$ cat config.mk
export PLATFORM = asap7
export DESIGN_NAME = tdm_demux_4
export DESIGN_NICKNAME = d
export VERILOG_FILES = /design/src/rtl/tdm_demux_4.sv
export SDC_FILE = /design/constraint.sdc
export NUM_CORES = 1
export LEC_CHECK = 0
export BUFFER_PORTS_ARGS = -buffer_cell BUFx2_ASAP7_75t_R
export CAP_MARGIN = 0
export CORE_ASPECT_RATIO = 1.25
export CORE_MARGIN = 1
export CORE_UTILIZATION = 55
export CORNER = TC
export DETAILED_ROUTE_END_ITERATION = 7
export PLACE_DENSITY = 0.83
export SLEW_MARGIN = 10
export SYNTH_ARGS = -nofsm -noshare
export SYNTH_HDL_FRONTEND = slang
export SYNTH_SLANG_ARGS = --single-unit
$ cat constraint.sdc
# times in ps, capacitances in fF
create_clock -name Clk -period 420 [get_ports Clk]
set_input_delay 21 -clock Clk [delete_from_list [all_inputs] [get_ports Clk]]
set_output_delay 21 -clock Clk [all_outputs]
set_load 3 [all_outputs]
$ cat src/rtl/tdm_demux_4.sv
// Four-lane serial demultiplexer: direct Sel-addressed writes, or TDM frames
// collected in a shadow register and published to Out only on frame completion.
module tdm_demux_4 (
  input  logic       Clk,
  input  logic       Reset_n,
  input  logic       In,
  input  logic       In_valid,
  input  logic [1:0] Sel,
  input  logic       Mode,
  input  logic       Sync,
  output logic [3:0] Out,
  output logic       Out_valid,
  output logic [1:0] Slot,
  output logic       Frame_err
);

  typedef enum logic [0:0] {StIdle, StRun} state_e;

  state_e     state_q, state_d;
  logic [3:0] out_q, out_d;
  logic       out_valid_q, out_valid_d;
  logic       frame_err_q, frame_err_d;
  logic [1:0] slot_q, slot_d;
  // Only slots 0..2 need storage; slot 3 lands straight in Out.
  logic [2:0] shadow_q, shadow_d;
  logic       mode_q, mode_d;
  logic       mode_chg;

  assign mode_chg = (Mode != mode_q);

  always_comb begin
    state_d     = state_q;
    out_d       = out_q;
    out_valid_d = 1'b0;
    frame_err_d = 1'b0;
    slot_d      = slot_q;
    shadow_d    = shadow_q;
    mode_d      = Mode;

    if (mode_chg || !Mode) begin
      // Direct mode, or any mode transition: frame state is abandoned.
      state_d = StIdle;
      slot_d  = 2'd0;
      if (mode_chg) begin
        shadow_d = 3'b000;
      end
      if (!Mode && In_valid) begin
        out_d[Sel]  = In;
        out_valid_d = 1'b1;
      end
    end else if (In_valid) begin
      unique case (state_q)
        StIdle: begin
          if (Sync) begin
            shadow_d = {2'b00, In};
            slot_d   = 2'd1;
            state_d  = StRun;
          end
        end
        StRun: begin
          if (Sync && (slot_q != 2'd0)) begin
            // Resync mid-frame: drop the partial frame and restart at slot 0.
            frame_err_d = 1'b1;
            shadow_d    = {2'b00, In};
            slot_d      = 2'd1;
          end else begin
            slot_d = slot_q + 2'd1;
            case (slot_q)
              2'd0: shadow_d[0] = In;
              2'd1: shadow_d[1] = In;
              2'd2: shadow_d[2] = In;
              default: begin
                out_d       = {In, shadow_q};
                out_valid_d = 1'b1;
              end
            endcase
          end
        end
        default: state_d = StIdle;
      endcase
    end
  end

  always_ff @(posedge Clk) begin
    if (!Reset_n) begin
      state_q     <= StIdle;
      out_q       <= 4'b0000;
      out_valid_q <= 1'b0;
      frame_err_q <= 1'b0;
      slot_q      <= 2'd0;
      shadow_q    <= 3'b000;
      // Track the mode seen during reset so release is not treated as a mode change.
      mode_q      <= Mode;
    end else begin
      state_q     <= state_d;
      out_q       <= out_d;
      out_valid_q <= out_valid_d;
      frame_err_q <= frame_err_d;
      slot_q      <= slot_d;
      shadow_q    <= shadow_d;
      mode_q      <= mode_d;
    end
  end

  assign Out       = out_q;
  assign Out_valid = out_valid_q;
  assign Slot      = slot_q;
  assign Frame_err = frame_err_q;

endmodule

After elaboration in Yosys (flattened, before gate mapping)
Index checks and enable logic that the tools add are counted.
- $add $sub $neg: 1
- multiply operators: 0
- divide/modulo/power cells: 0
- order comparisons: 2
- equal/unequal tests: 12
- shifts and indexed selects: 0
- muxes and demuxes: 30
- bitwise operators: 3
- reduce and logical (&&, ||, !) cells: 17
- operator list (operator ; number):
    4-bit 2-to-1 mux ; 6
    3-bit 2-to-1 mux ; 5
    1-bit 2-to-1 mux ; 13
    4-bit by 1-bit inequality test with 1-bit output (second input constant) ; 3
    4-bit AND reduction ; 3
    2-bit inequality test (second input constant) ; 3
    3-bit case mux with 2 select lines ; 1
    2-bit nonzero test ; 3
    5-bit AND reduction ; 1
    4-bit bitwise mux ; 1
    2-bit 2-to-1 mux ; 2
    2-bit by 1-bit inequality test with 1-bit output (second input constant) ; 2
    2-bit case mux with 2 select lines ; 1
    4-bit OR reduction ; 1
    1-bit logical AND ; 3
    2-bit by 3-bit less-than comparator with 1-bit output (second input constant) ; 1
    3-bit inequality test (second input constant) ; 1
    1-bit inverter ; 3
    3-bit OR reduction ; 1
    2-bit by 1-bit adder with 2-bit output (second input constant) ; 1
    1-bit demux with 2-bit select ; 1
    2-bit by 1-bit equality test with 1-bit output (second input constant) ; 1
    2-bit equality test (second input constant) ; 1
    2-bit by 1-bit >= comparator with 1-bit output (second input constant) ; 1
    6 further kinds ; 6
- bits in registers: 13
- bits in latches: 0
- RAM bits: 0
- ROM bits: 0
- input port bits: 8
- output and inout port bits: 8
- word-level logic and storage cells: 74
- memories: 0

Depth between registers and ports, before layout
Gate-level depths: netlist of the first run.
- word-level depth: 7
- depth in mapped cells: 6
- mapped depth without buffers: 5

Worst setup path before layout of the first run
Ideal clock, no wire load.
- kind: reg2reg
- start point: reg slot_q[1], in the netlist Slot[1]
- end point: reg out_q[3], in the netlist Out[3]
- library setup time: 17.8 ps
- arrival time: 200.7 ps
- setup slack: 201.5 ps
- stages on the path, launching flop included: 6
- path buffers: 0
- path through: DFFHQNx1 INVx3 AND4x2 AO21x1 AND2x2 OA21x2
- cells in the longest elaborated chain, start to end: 4
- ends and longest elaborated chain (what ; line ; source):
    start: declaration ; 23 ; logic [1:0] slot_q, slot_d;
    start signal: assignment ; 99 ; slot_q <= slot_d;
    2-bit equality test (tied with other cells) ; 68 ; case (slot_q)
    3-bit OR reduction (no source line) or 1-bit logical AND (tied branches) ; - ;
    2-bit by 1-bit inequality test with 1-bit output (no source line) or 2-bit inequality test (tied branches) ; - ;
    5-bit AND reduction (no source line) (*) ; - ;
    end signal: assignment ; 96 ; out_q <= out_d;
    end: declaration ; 20 ; logic [3:0] out_q, out_d;
Mark *: on every way between the ends. The rest lies on a longest branch, timed or not.
A chain may end at the register's enable or synchronous reset.

Worst setup path in the final report of the first run
- start point: reg slot_q[0], in the netlist Slot[0]
- end point: reg out_q[3], in the netlist Out[3]
Same word-level chain as after synthesis.

==> results of run 1 <==
==> cell type report <==
class	count	area [sq um]
fillers	116	6.14
inverters	16	0.729
flip-flops and latches	13	3.79
clock buffers	4	0.292
well taps	36	1.05
repair buffers	16	1.17
multi-input cells	59	5.99
==> sequential cells by signal, indices dropped and copies added, names as in the netlist <==
name and cells:
Frame_err 1, Out 4, Out_valid 1, Slot 2, mode_q 1, shadow_q 3
state_q 1
==> worst min path at each step <==
stage	from	end	slack [ps]
finish	Mode	mode_q	4
global route	Mode	mode_q	4
CTS	Mode	mode_q	3
detailed placement	Mode	mode_q	35
global placement	Mode	mode_q	35
floorplan	Mode	mode_q	10
==> cells by family after synthesis <==
group,share of synthesized area (%)
AND/OR/NAND/NOR,29.3
buffers and inverters,11.7
AO/OA/AOI/OAI,24.7
flip-flops,34.2
==> worst reg2reg max path, delay by kind of cell, from the launching register on <==
| family | cells | stage delay [ps] |
|---|---|---|
| and+or+nand+nor | 3 | 89 |
| AOI/OAI and AO/OA | 2 | 47 |
| DFF | 1 | 84 |
==> through the flow <==
step,cells,power (mW)
finish,144,0.0708
global route,144,0.0725
CTS,144,0.0711
detailed placement,139,0.0505
global placement,139,0.0503
floorplan,92,0.0483
==> power by group through the flow <==
| stage | clock network [mW] | registers, mW | logic [mW] |
|---|---|---|---|
| finish | 0.0216 | 0.0379 | 0.0112 |
| global route | 0.0228 | 0.0379 | 0.0118 |
| CTS | 0.0220 | 0.0379 | 0.0112 |
| detailed placement | 0 | 0.0394 | 0.0111 |
| global placement | 0 | 0.0394 | 0.0109 |
| floorplan | 0 | 0.0393 | 0.00905 |
==> cell usage in the layout, fill, tap and decap left out <==
master / Yosys / layout
BUFx2: 1 / 20
INVx1: 15 / 15
DFFHQNx1: 13 / 13
AND3x1: 10 / 10
NAND2x1: 7 / 7
OA211x2: 7 / 7
AO21x1: 6 / 6
NOR2x1: 5 / 5
AND4x1: 5 / 5
OAI21x1: 4 / 4
AO21x2: 4 / 4
OA21x2: 4 / 4
AND2x2: 3 / 3
INVx3: 1 / 1
NAND2x2: 1 / 1
NOR3x2: 1 / 1
AND4x2: 1 / 1
AOI21x1: 1 / 1
==> what timing repair did <==
action                                 in CTS  in global routing
setup buffers                               0                  0
hold buffers                                1                  0
setup endpoints to repair                   0                  0
endpoints found under the hold margin       1                  0
==> layer usage <==
metal / GRT usage [%] / part of all wire [%] / wire (um) / vias to the layer above
M1: - / - / - / 342
M2: 10.4 / 34 / 60 / 394
M3: 12.3 / 54 / 94 / 39
M4: 1.96 / 6.9 / 12 / 12
M5: 2.84 / 4.6 / 8 / 0
M6: 0 / 0 / 0 / 0
M7: 0 / 0 / 0 / -
==> qor.txt, run 1 <==
Outcome: complete, no violations
Clock Tree Buf Depth: 2
Fin Setup TNS: 0 ps
Area of the die: 42.2 sq um
Endpoints failing hold: 0
Routability Congestion: 0.490
Asr flop ratio synth: 0%
RSZ-0062 raised after global routing: no
Crit start category: flop
# resized after CTS: 0
Placement Setup Slack: 189 ps
Crit path DAT: 262 ps
Worst EP required: 453 ps
CP max stage delay: 84 ps
Antenna viol nets, final: 0
First-pass DRT Iterations: 2
Crit-path leading delay family: simple AND/OR/NAND/NOR gates
Power share of the sequential group: 53.5%
Cell Pwr Density: 5430 mW/mm^2
Max-cap check violation count: 0
H-tree depth: 1
Worst reg2reg path depth: 5
Largest net degree at the start of global routing: 15
Die width: 6.01 um
Area grow syn2layout: 17.5%
Maximum VDD drop: 1.50 mV
Via Count: 787
R2r setup slk: 191 ps
Levels on crit path: 5
Worst Slack Setup Final: 191 ps
Worst reg2reg endpoint: Out[3]
Syn Inst Count: 92
Top-Level Pins: 16
Hold slack: 3.62 ps
Highest clock rate: 4.38 GHz
Clk sink count: 13
Sequential share of the synthesized area: 34.2%
Vias per Instance: 5.47
TritonCTS buffer count: 3
Initial core utilization: 57.8%
Internal power: 0.0517 mW
Comb power frac: 15.9%
Global route total overflow: 0
CP max stage cell: DFFHQNx1
Post-DP Area: 12.7 sq um
Synth cell types: 21
Leakage: 11.4 nW
Global-route wire length before repair: 307 um
CTS tree: built
Pins Over Slew Limit: 0
CP bufs+invs: 0
Top cells by count, synth: INVx1, DFFHQNx1, AND3x1
# DRC: 0
Clk_skew: 2.47 ps
Worst path cell trace: NOR3x2 -> AND4x2 -> AO21x1 -> AND2x2 -> OA21x2
DR WL/cell: 1.22 um
Measured slew at the worst slew-check pin: 79.6 ps
Total GRT Usage: 5.66%
Psw: 0.0190 mW
Net Count, Synth: 100
# setup viols final: 0
Hpwl dp: 142 um
Port Buffer Count: 15
Reg clk slew, reported paths: 24 ps
Clock network fraction of design power: 30.6%
Vias in the first global route: 800
Most numerous cell in the Yosys netlist: INVx1
Die Height: 7.02 um
Design area: 13.0 sq um
Sw Ratio: 26.9%
Period utilization: 54.4%
Routed WL: 175 um
Worst r2r src: Slot[0]
Ys Warns: 1
Finished Core Util: 68.0%
Relative slew slack: 75.1%
Mapped Area: 11.1 sq um
Root buffer cell: BUFx2
Worst hold path stage count: 2
Share of layout cells above drive strength 1: 38.9%
Area leader, netlist: DFFHQNx1
Top post-synthesis cells by area: DFFHQNx1, AND3x1, OA211x2
Worst setup path end: Out[3]
Mean Syn Cell Area: 0.120 sq um
Crit. Startpoint: Slot[0]
FP Rows: 18
N_diodes: 0
Worst Setup End Kind: flop
Hold crit path type: primary input to flop
Max Fanout on Critical Path: 5
Iteration-0 DRC Markers: 1
Area of the core: 19.2 sq um
Post-layout min period: 229 ps
Top cell type's share of synthesized area: 34.2%
Top_reg_cell synth: DFFHQNx1
WS Path Type: flop to flop
Flops & latches, synth: 13
Nets: 117
Insertion delay to the later sink of the worst-skew pair: 41 ps
Power figures use the tool's default switching activity.
==> run 2, diff against run 1 <==
--- a/config.mk
+++ b/config.mk
@@ -9,10 +9,10 @@
 export CAP_MARGIN = 0
 export CORE_ASPECT_RATIO = 1.25
 export CORE_MARGIN = 1
-export CORE_UTILIZATION = 55
+export CORE_UTILIZATION = 49
 export CORNER = TC
 export DETAILED_ROUTE_END_ITERATION = 7
-export PLACE_DENSITY = 0.83
+export PLACE_DENSITY = 0.79
 export SLEW_MARGIN = 10
 export SYNTH_ARGS = -nofsm -noshare
 export SYNTH_HDL_FRONTEND = slang
==> constraint.sdc (replaced) <==
# times in ps, capacitances in fF
create_clock -name Clk -period 190 [get_ports Clk]
set_input_delay 9.5 -clock Clk [delete_from_list [all_inputs] [get_ports Clk]]
set_output_delay 9.5 -clock Clk [all_outputs]
set_load 3 [all_outputs]
==> qor.txt, run 2 (synthesis results as in run 1) <==
Outcome: finished with violations
Failing checks: setup timing
H-tree depth: 1 (unchanged)
M4 Track Usage GR: 2.39% (+0.43 points)
Area grow syn2layout: 33.8%
Fin Setup TNS: -138 ps (-138 ps)
Commonest non-fill, non-tap cell in the layout: BUFx2
Iteration-0 DRC Markers: 9 (+8)
Worst Setup End Kind: flop
Worst EP required: 227 ps (-226 ps)
Die Height: 7.32 um (+4.2%)
Insertion delay to the later sink of the worst-skew pair: 42 ps (about the same)
Maximum VDD drop: 4.14 mV (+180%)
Global route total overflow: 0 (unchanged)
Global-route wire length before repair: 328 um (+6.8%)
Endpoints failing hold: 0 (unchanged)
Design area: 14.8 sq um (+14%)
M3 Track Usage GR: 13.2% (+0.96 points)
Die width: 6.25 um (+4.0%)
Area of the core: 21.6 sq um (+13%)
Hold slack: 10.2 ps (+6.53 ps)
R2r setup slk: -22 ps (-213 ps)
Worst Slack Setup Final: -22.0 ps (-213 ps)
Period utilization: 112% (+57 points)
Most frequent cells in the layout: BUFx2, BUFx3, INVx1, DFFHQNx1, AND3x1
M3 Wirelength: 102 um (+8.5%)
Nets: 136 (+16%)
First-pass DRT Iterations: 3 (+1)
Routability Congestion: 0.473 (-3.4%)
CP max stage delay: 77 ps (-7 ps)
# setup viols final: 9 (+9)
Crit-path leading delay family: flip-flops
Placement Setup Slack: -24.9 ps (-214 ps)
Initial core utilization: 51.3% (-6.6 points)
Total GRT Usage: 5.81% (+0.15 points)
CTS tree: built
CP max stage cell: DFFHQNx2
Highest clock rate: 4.72 GHz (+7.8%)
RSZ-0062 raised after global routing: yes
Vias per Instance: 5.25 (-4.0%)
Crit start category: flop
Inst Count DP: 157 (+13%)
Post-layout min period: 212 ps (-16.6 ps)
Pins Over Slew Limit: 0 (unchanged)
Port Buffer Count: 15 (unchanged)
Clk sink count: 13 (unchanged)
TritonCTS buffer count: 3 (unchanged)
CP bufs+invs: 0 (unchanged)
Relative slew slack: 83.8% (+8.6 points)
WS Path Type: flop to flop
Via Count: 866 (+10%)
Vias in the first global route: 882 (+10%)
FP Rows: 19 (+1)
Max FFs per register: 4 (unchanged)
Hold crit path type: primary input to flop
Wire length on M4: 17 um (+42%)
Crit path DAT: 249 ps (-13 ps)
Routed WL: 190 um (+8.6%)
Measured slew at the worst slew-check pin: 51.9 ps (-27.7 ps)
Largest net degree at the start of global routing: 15 (unchanged)
Clock Tree Buf Depth: 2 (unchanged)
Root buffer cell: BUFx2
Top-Level Pins: 16 (unchanged)
Hpwl dp: 161 um (+13%)
Max Fanout on Critical Path: 5 (unchanged)
N_diodes: 0 (unchanged)
Area of the die: 45.7 sq um (+8.4%)
Max-cap check violation count: 0 (unchanged)
Cell Pwr Density: 10900 mW/mm^2 (+100%)
Busiest layer in global routing: M3
Worst path cell trace: NOR3x2 -> AND4x2 -> AO21x2 -> NAND2x1 -> OA211x2
Leakage: 14.6 nW (+28%)
Share of layout cells above drive strength 1: 51.2% (+12 points)
Post-DP Area: 14.2 sq um (+12%)
# DRC: 0 (unchanged)
Antenna viol nets, final: 0 (unchanged)
Reg clk slew, reported paths: 24 ps (about the same)
DR WL/cell: 1.15 um (-5.2%)
Clk_skew: 3.02 ps (+0.549 ps)
DRT M2 WL: 59 um (-1.7%)
Non-Filler Instances: 165 (+15%)
M2 Usage GRT: 9.24% (-1.1 points)
-- run 2: area by class of cell --
class,count,area [sq um]
timing repair buffer,35,2.80
clock buffer,4,0.292
inverter,16,0.758
tap,38,1.11
fill,121,6.78
multi-input combinational,59,6.05
sequential,13,3.82
-- run 2: worst paths after layout --
kind	cells after the start	startpoint	to
setup / recovery	5	Slot[0]	Out[2]
hold / removal	3	In	Out[3]
setup reg to reg	5	Slot[0]	Out[2]
hold reg to reg	2	Out[0]	Out[0]
-- run 2: where the power goes --
part           switching [mW]  internal (mW)  leakage (nW)
registers             0.00116         0.0825          2.98
clock network          0.0260         0.0214         0.273
logic                  0.0157         0.0144          11.4
total                  0.0428          0.118          14.6
-- run 2: worst reg2reg max path, delay by kind of cell, from the launching register on --
kind	cells	stage delay, ps
AOI/OAI and AO/OA	2	62
DFF	1	77
and+or+nand+nor	3	69
-- run 2: stage by stage --
step / util [%] / power (mW)
after CTS: 68.2 / 0.161
after global routing: 68.6 / 0.165
final: 68.6 / 0.161
after detailed placement: 65.8 / 0.116
after floorplan: - / 0.107
after global placement: 65.8 / 0.115
-- run 2: per-layer routing --
metal / vias up / share of wire, %
M3: 33 / 54
M2: 441 / 31
M6: 0 / 0
M7: - / 0
M1: 380 / -
M4: 12 / 8.9
M5: 0 / 5.3
-- run 2: what timing repair did --
| item | in CTS | in global routing |
|---|---|---|
| pin swaps | 7 | 2 |
| gates resized for setup | 1 | 0 |
| endpoints found under the hold margin | 5 | 0 |
| setup buffers | 0 | 1 |
| hold buffers | 3 | 0 |
| setup endpoints to repair | 9 | 9 |
==> run 3, diff against run 2 <==
--- a/config.mk
+++ b/config.mk
@@ -12,7 +12,7 @@
 export CORE_UTILIZATION = 49
 export CORNER = TC
 export DETAILED_ROUTE_END_ITERATION = 7
-export PLACE_DENSITY = 0.79
+export PLACE_DENSITY = 0.86
 export SLEW_MARGIN = 10
 export SYNTH_ARGS = -nofsm -noshare
 export SYNTH_HDL_FRONTEND = slang
==> qor.txt, run 3 (synthesis results as in run 1) <==
Routed WL: 191 um (+0.53%)
Reg clk slew, reported paths: 23 ps (-2 ps)
Top-Level Pins: 16 (unchanged)
Inst Count DP: 154 (-1.9%)
RSZ-0062 raised after global routing: yes
CP max stage cell: DFFHQNx2
Port Buffer Count: 15 (unchanged)
Die width: 6.25 um (unchanged)
Via Count: 873 (+0.81%)
R2r setup slk: -20 ps (+2 ps)
Failing checks: setup timing
Area of the multi-input gates: 6.11 sq um (+0.96%)
Die Height: 7.32 um (unchanged)
Iteration-0 DRC Markers: 20 (+11)
Endpoints failing hold: 0 (unchanged)
Nets: 135 (-0.74%)
Hold path startpoint: Mode
Area grow syn2layout: 33.6%
Clk_skew: 2.23 ps (-0.790 ps)
H-tree depth: 1 (unchanged)
Worst EP required: 222 ps (-5 ps)
Worst path cell trace: NOR3x2 -> AND4x2 -> AO21x1 -> AND2x2 -> OA21x2
WS Path Type: flop to flop
Initial core utilization: 51.3% (unchanged)
Antenna viol nets, final: 0 (unchanged)
Vias per Instance: 5.32 (+1.4%)
TritonCTS buffer count: 3 (unchanged)
Non-Filler Instances: 164 (-0.61%)
N_diodes: 0 (unchanged)
Highest clock rate: 4.76 GHz (+0.85%)
Total GRT Usage: 5.88% (+0.068 points)
Worst Setup End Kind: flop
Outcome: finished with violations
FF+latch area: 3.82 sq um (unchanged)
Vias in the first global route: 866 (-1.8%)
Largest net degree at the start of global routing: 15 (unchanged)
Worst r2r src: Slot[0]
Insertion delay to the later sink of the worst-skew pair: 41 ps (about the same)
CTS tree: built
Post-layout min period: 210 ps (-1.78 ps)
Area of the die: 45.7 sq um (unchanged)
Cell Pwr Density: 10900 mW/mm^2 (about the same)
# fillers: 127 (+5.0%)
Most frequent cells in the layout: BUFx2, BUFx3, INVx1, DFFHQNx1, AND3x1
Worst reg2reg path depth: 5 (unchanged)
Area of the core: 21.6 sq um (unchanged)
Maximum VDD drop: 3.78 mV (-8.9%)
Hpwl dp: 155 um (-3.6%)
Commonest non-fill, non-tap cell in the layout: BUFx2
Wire length on M4: 20 um (+18%)
# setup viols final: 9 (unchanged)
Measured slew at the worst slew-check pin: 53.8 ps (+1.87 ps)
Share of layout cells above drive strength 1: 50.8% (-0.39 points)
Max FFs per register: 4 (unchanged)
Worst reg2reg endpoint: Out[3]
Max-cap check violation count: 0 (unchanged)
FP Rows: 19 (unchanged)
Global-route wire length before repair: 329 um (+0.30%)
Pins Over Slew Limit: 0 (unchanged)
Crit start category: flop
DRT M2 WL: 65 um (+10%)
Global route total overflow: 0 (unchanged)
M3 Wirelength: 99 um (-2.9%)
First-pass DRT Iterations: 2 (-1)
Crit path DAT: 242 ps (-7 ps)
Worst setup path end: Out[3]
Period utilization: 111% (-0.94 points)
Clock Tree Buf Depth: 2 (unchanged)
CP max stage delay: 77 ps (about the same)
Leakage: 14.4 nW (-1.4%)
Root buffer cell: BUFx2
DR WL/cell: 1.16 um (+1.1%)
Worst Slack Setup Final: -20.2 ps (+1.78 ps)
Max Fanout on Critical Path: 5 (unchanged)
Relative slew slack: 83.2% (-0.58 points)
# DRC: 0 (unchanged)
Hold crit path type: primary input to flop
Placement Setup Slack: -26.1 ps (-1.21 ps)
Crit. Startpoint: Slot[0]
Routability Congestion: 0.506 (+6.9%)
Clk sink count: 13 (unchanged)
run 3: metrics by stage:
step / instance area (sq um) / power [mW] / utilization [%] / setup TNS (ps) / hold WS (ps)
finish: 14.8 / 0.161 / 68.5 / -130 / 6.98
global route: 14.8 / 0.165 / 68.5 / -184 / 5.68
CTS: 14.7 / 0.162 / 68.1 / -133 / 6.03
detailed placement: 14.0 / 0.116 / 64.6 / -147 / 19.6
global placement: 14.0 / 0.115 / 64.6 / -123 / 19.4
floorplan: 11.2 / 0.107 / - / -103 / -1.11
run 3: worst max-delay path, delay by kind of cell, from the launching register on:
family          cells  cell delay, ps
compound gates      2              44
flops               1              77
simple gates        3              79
run 3: power by group:
group | switching (mW) | internal (mW) | leakage (nW) | total (mW)
logic | 0.0159 | 0.0148 | 11.2 | 0.0307
registers | 0.00117 | 0.0826 | 2.98 | 0.0837
clock network | 0.0251 | 0.0214 | 0.273 | 0.0464
run 3: repair_timing:
item	4_1_cts	5_1_grt
setup endpoints to repair	9	9
gates resized for setup	2	0
hold endpoints to repair	3	0
hold buffers	3	0
setup buffers	2	1
pin swaps	6	2
run 3: how the worst min path moves through the flow:
stage              to  slack (ps)  depth (start not counted)
2_1_floorplan  mode_q          -1                          0
3_3_place_gp   mode_q          19                          1
3_5_place_dp   mode_q          20                          1
4_1_cts        mode_q           6                          3
5_1_grt        mode_q           6                          3
6_report       mode_q           7                          3
run 3: final cells by class:
class / count / share of cell area (%)
Tap cell: 38 / 7.49
Timing Repair Buffer: 34 / 18.3
Sequential cell: 13 / 25.8
Clock buffer: 4 / 1.97
Inverter: 16 / 5.12
Multi-Input combinational cell: 59 / 41.3
run 3: metal layers:
metal  track usage (%)  vias to the layer above  part of all wire, %
M4                2.59                        7                   10
M6                   0                        0                    0
M3                12.8                       39                   52
M1                   -                      378                    -
M2                10.9                      449                   34
M7                   0                        -                    0
M5                2.24                        0                  2.6
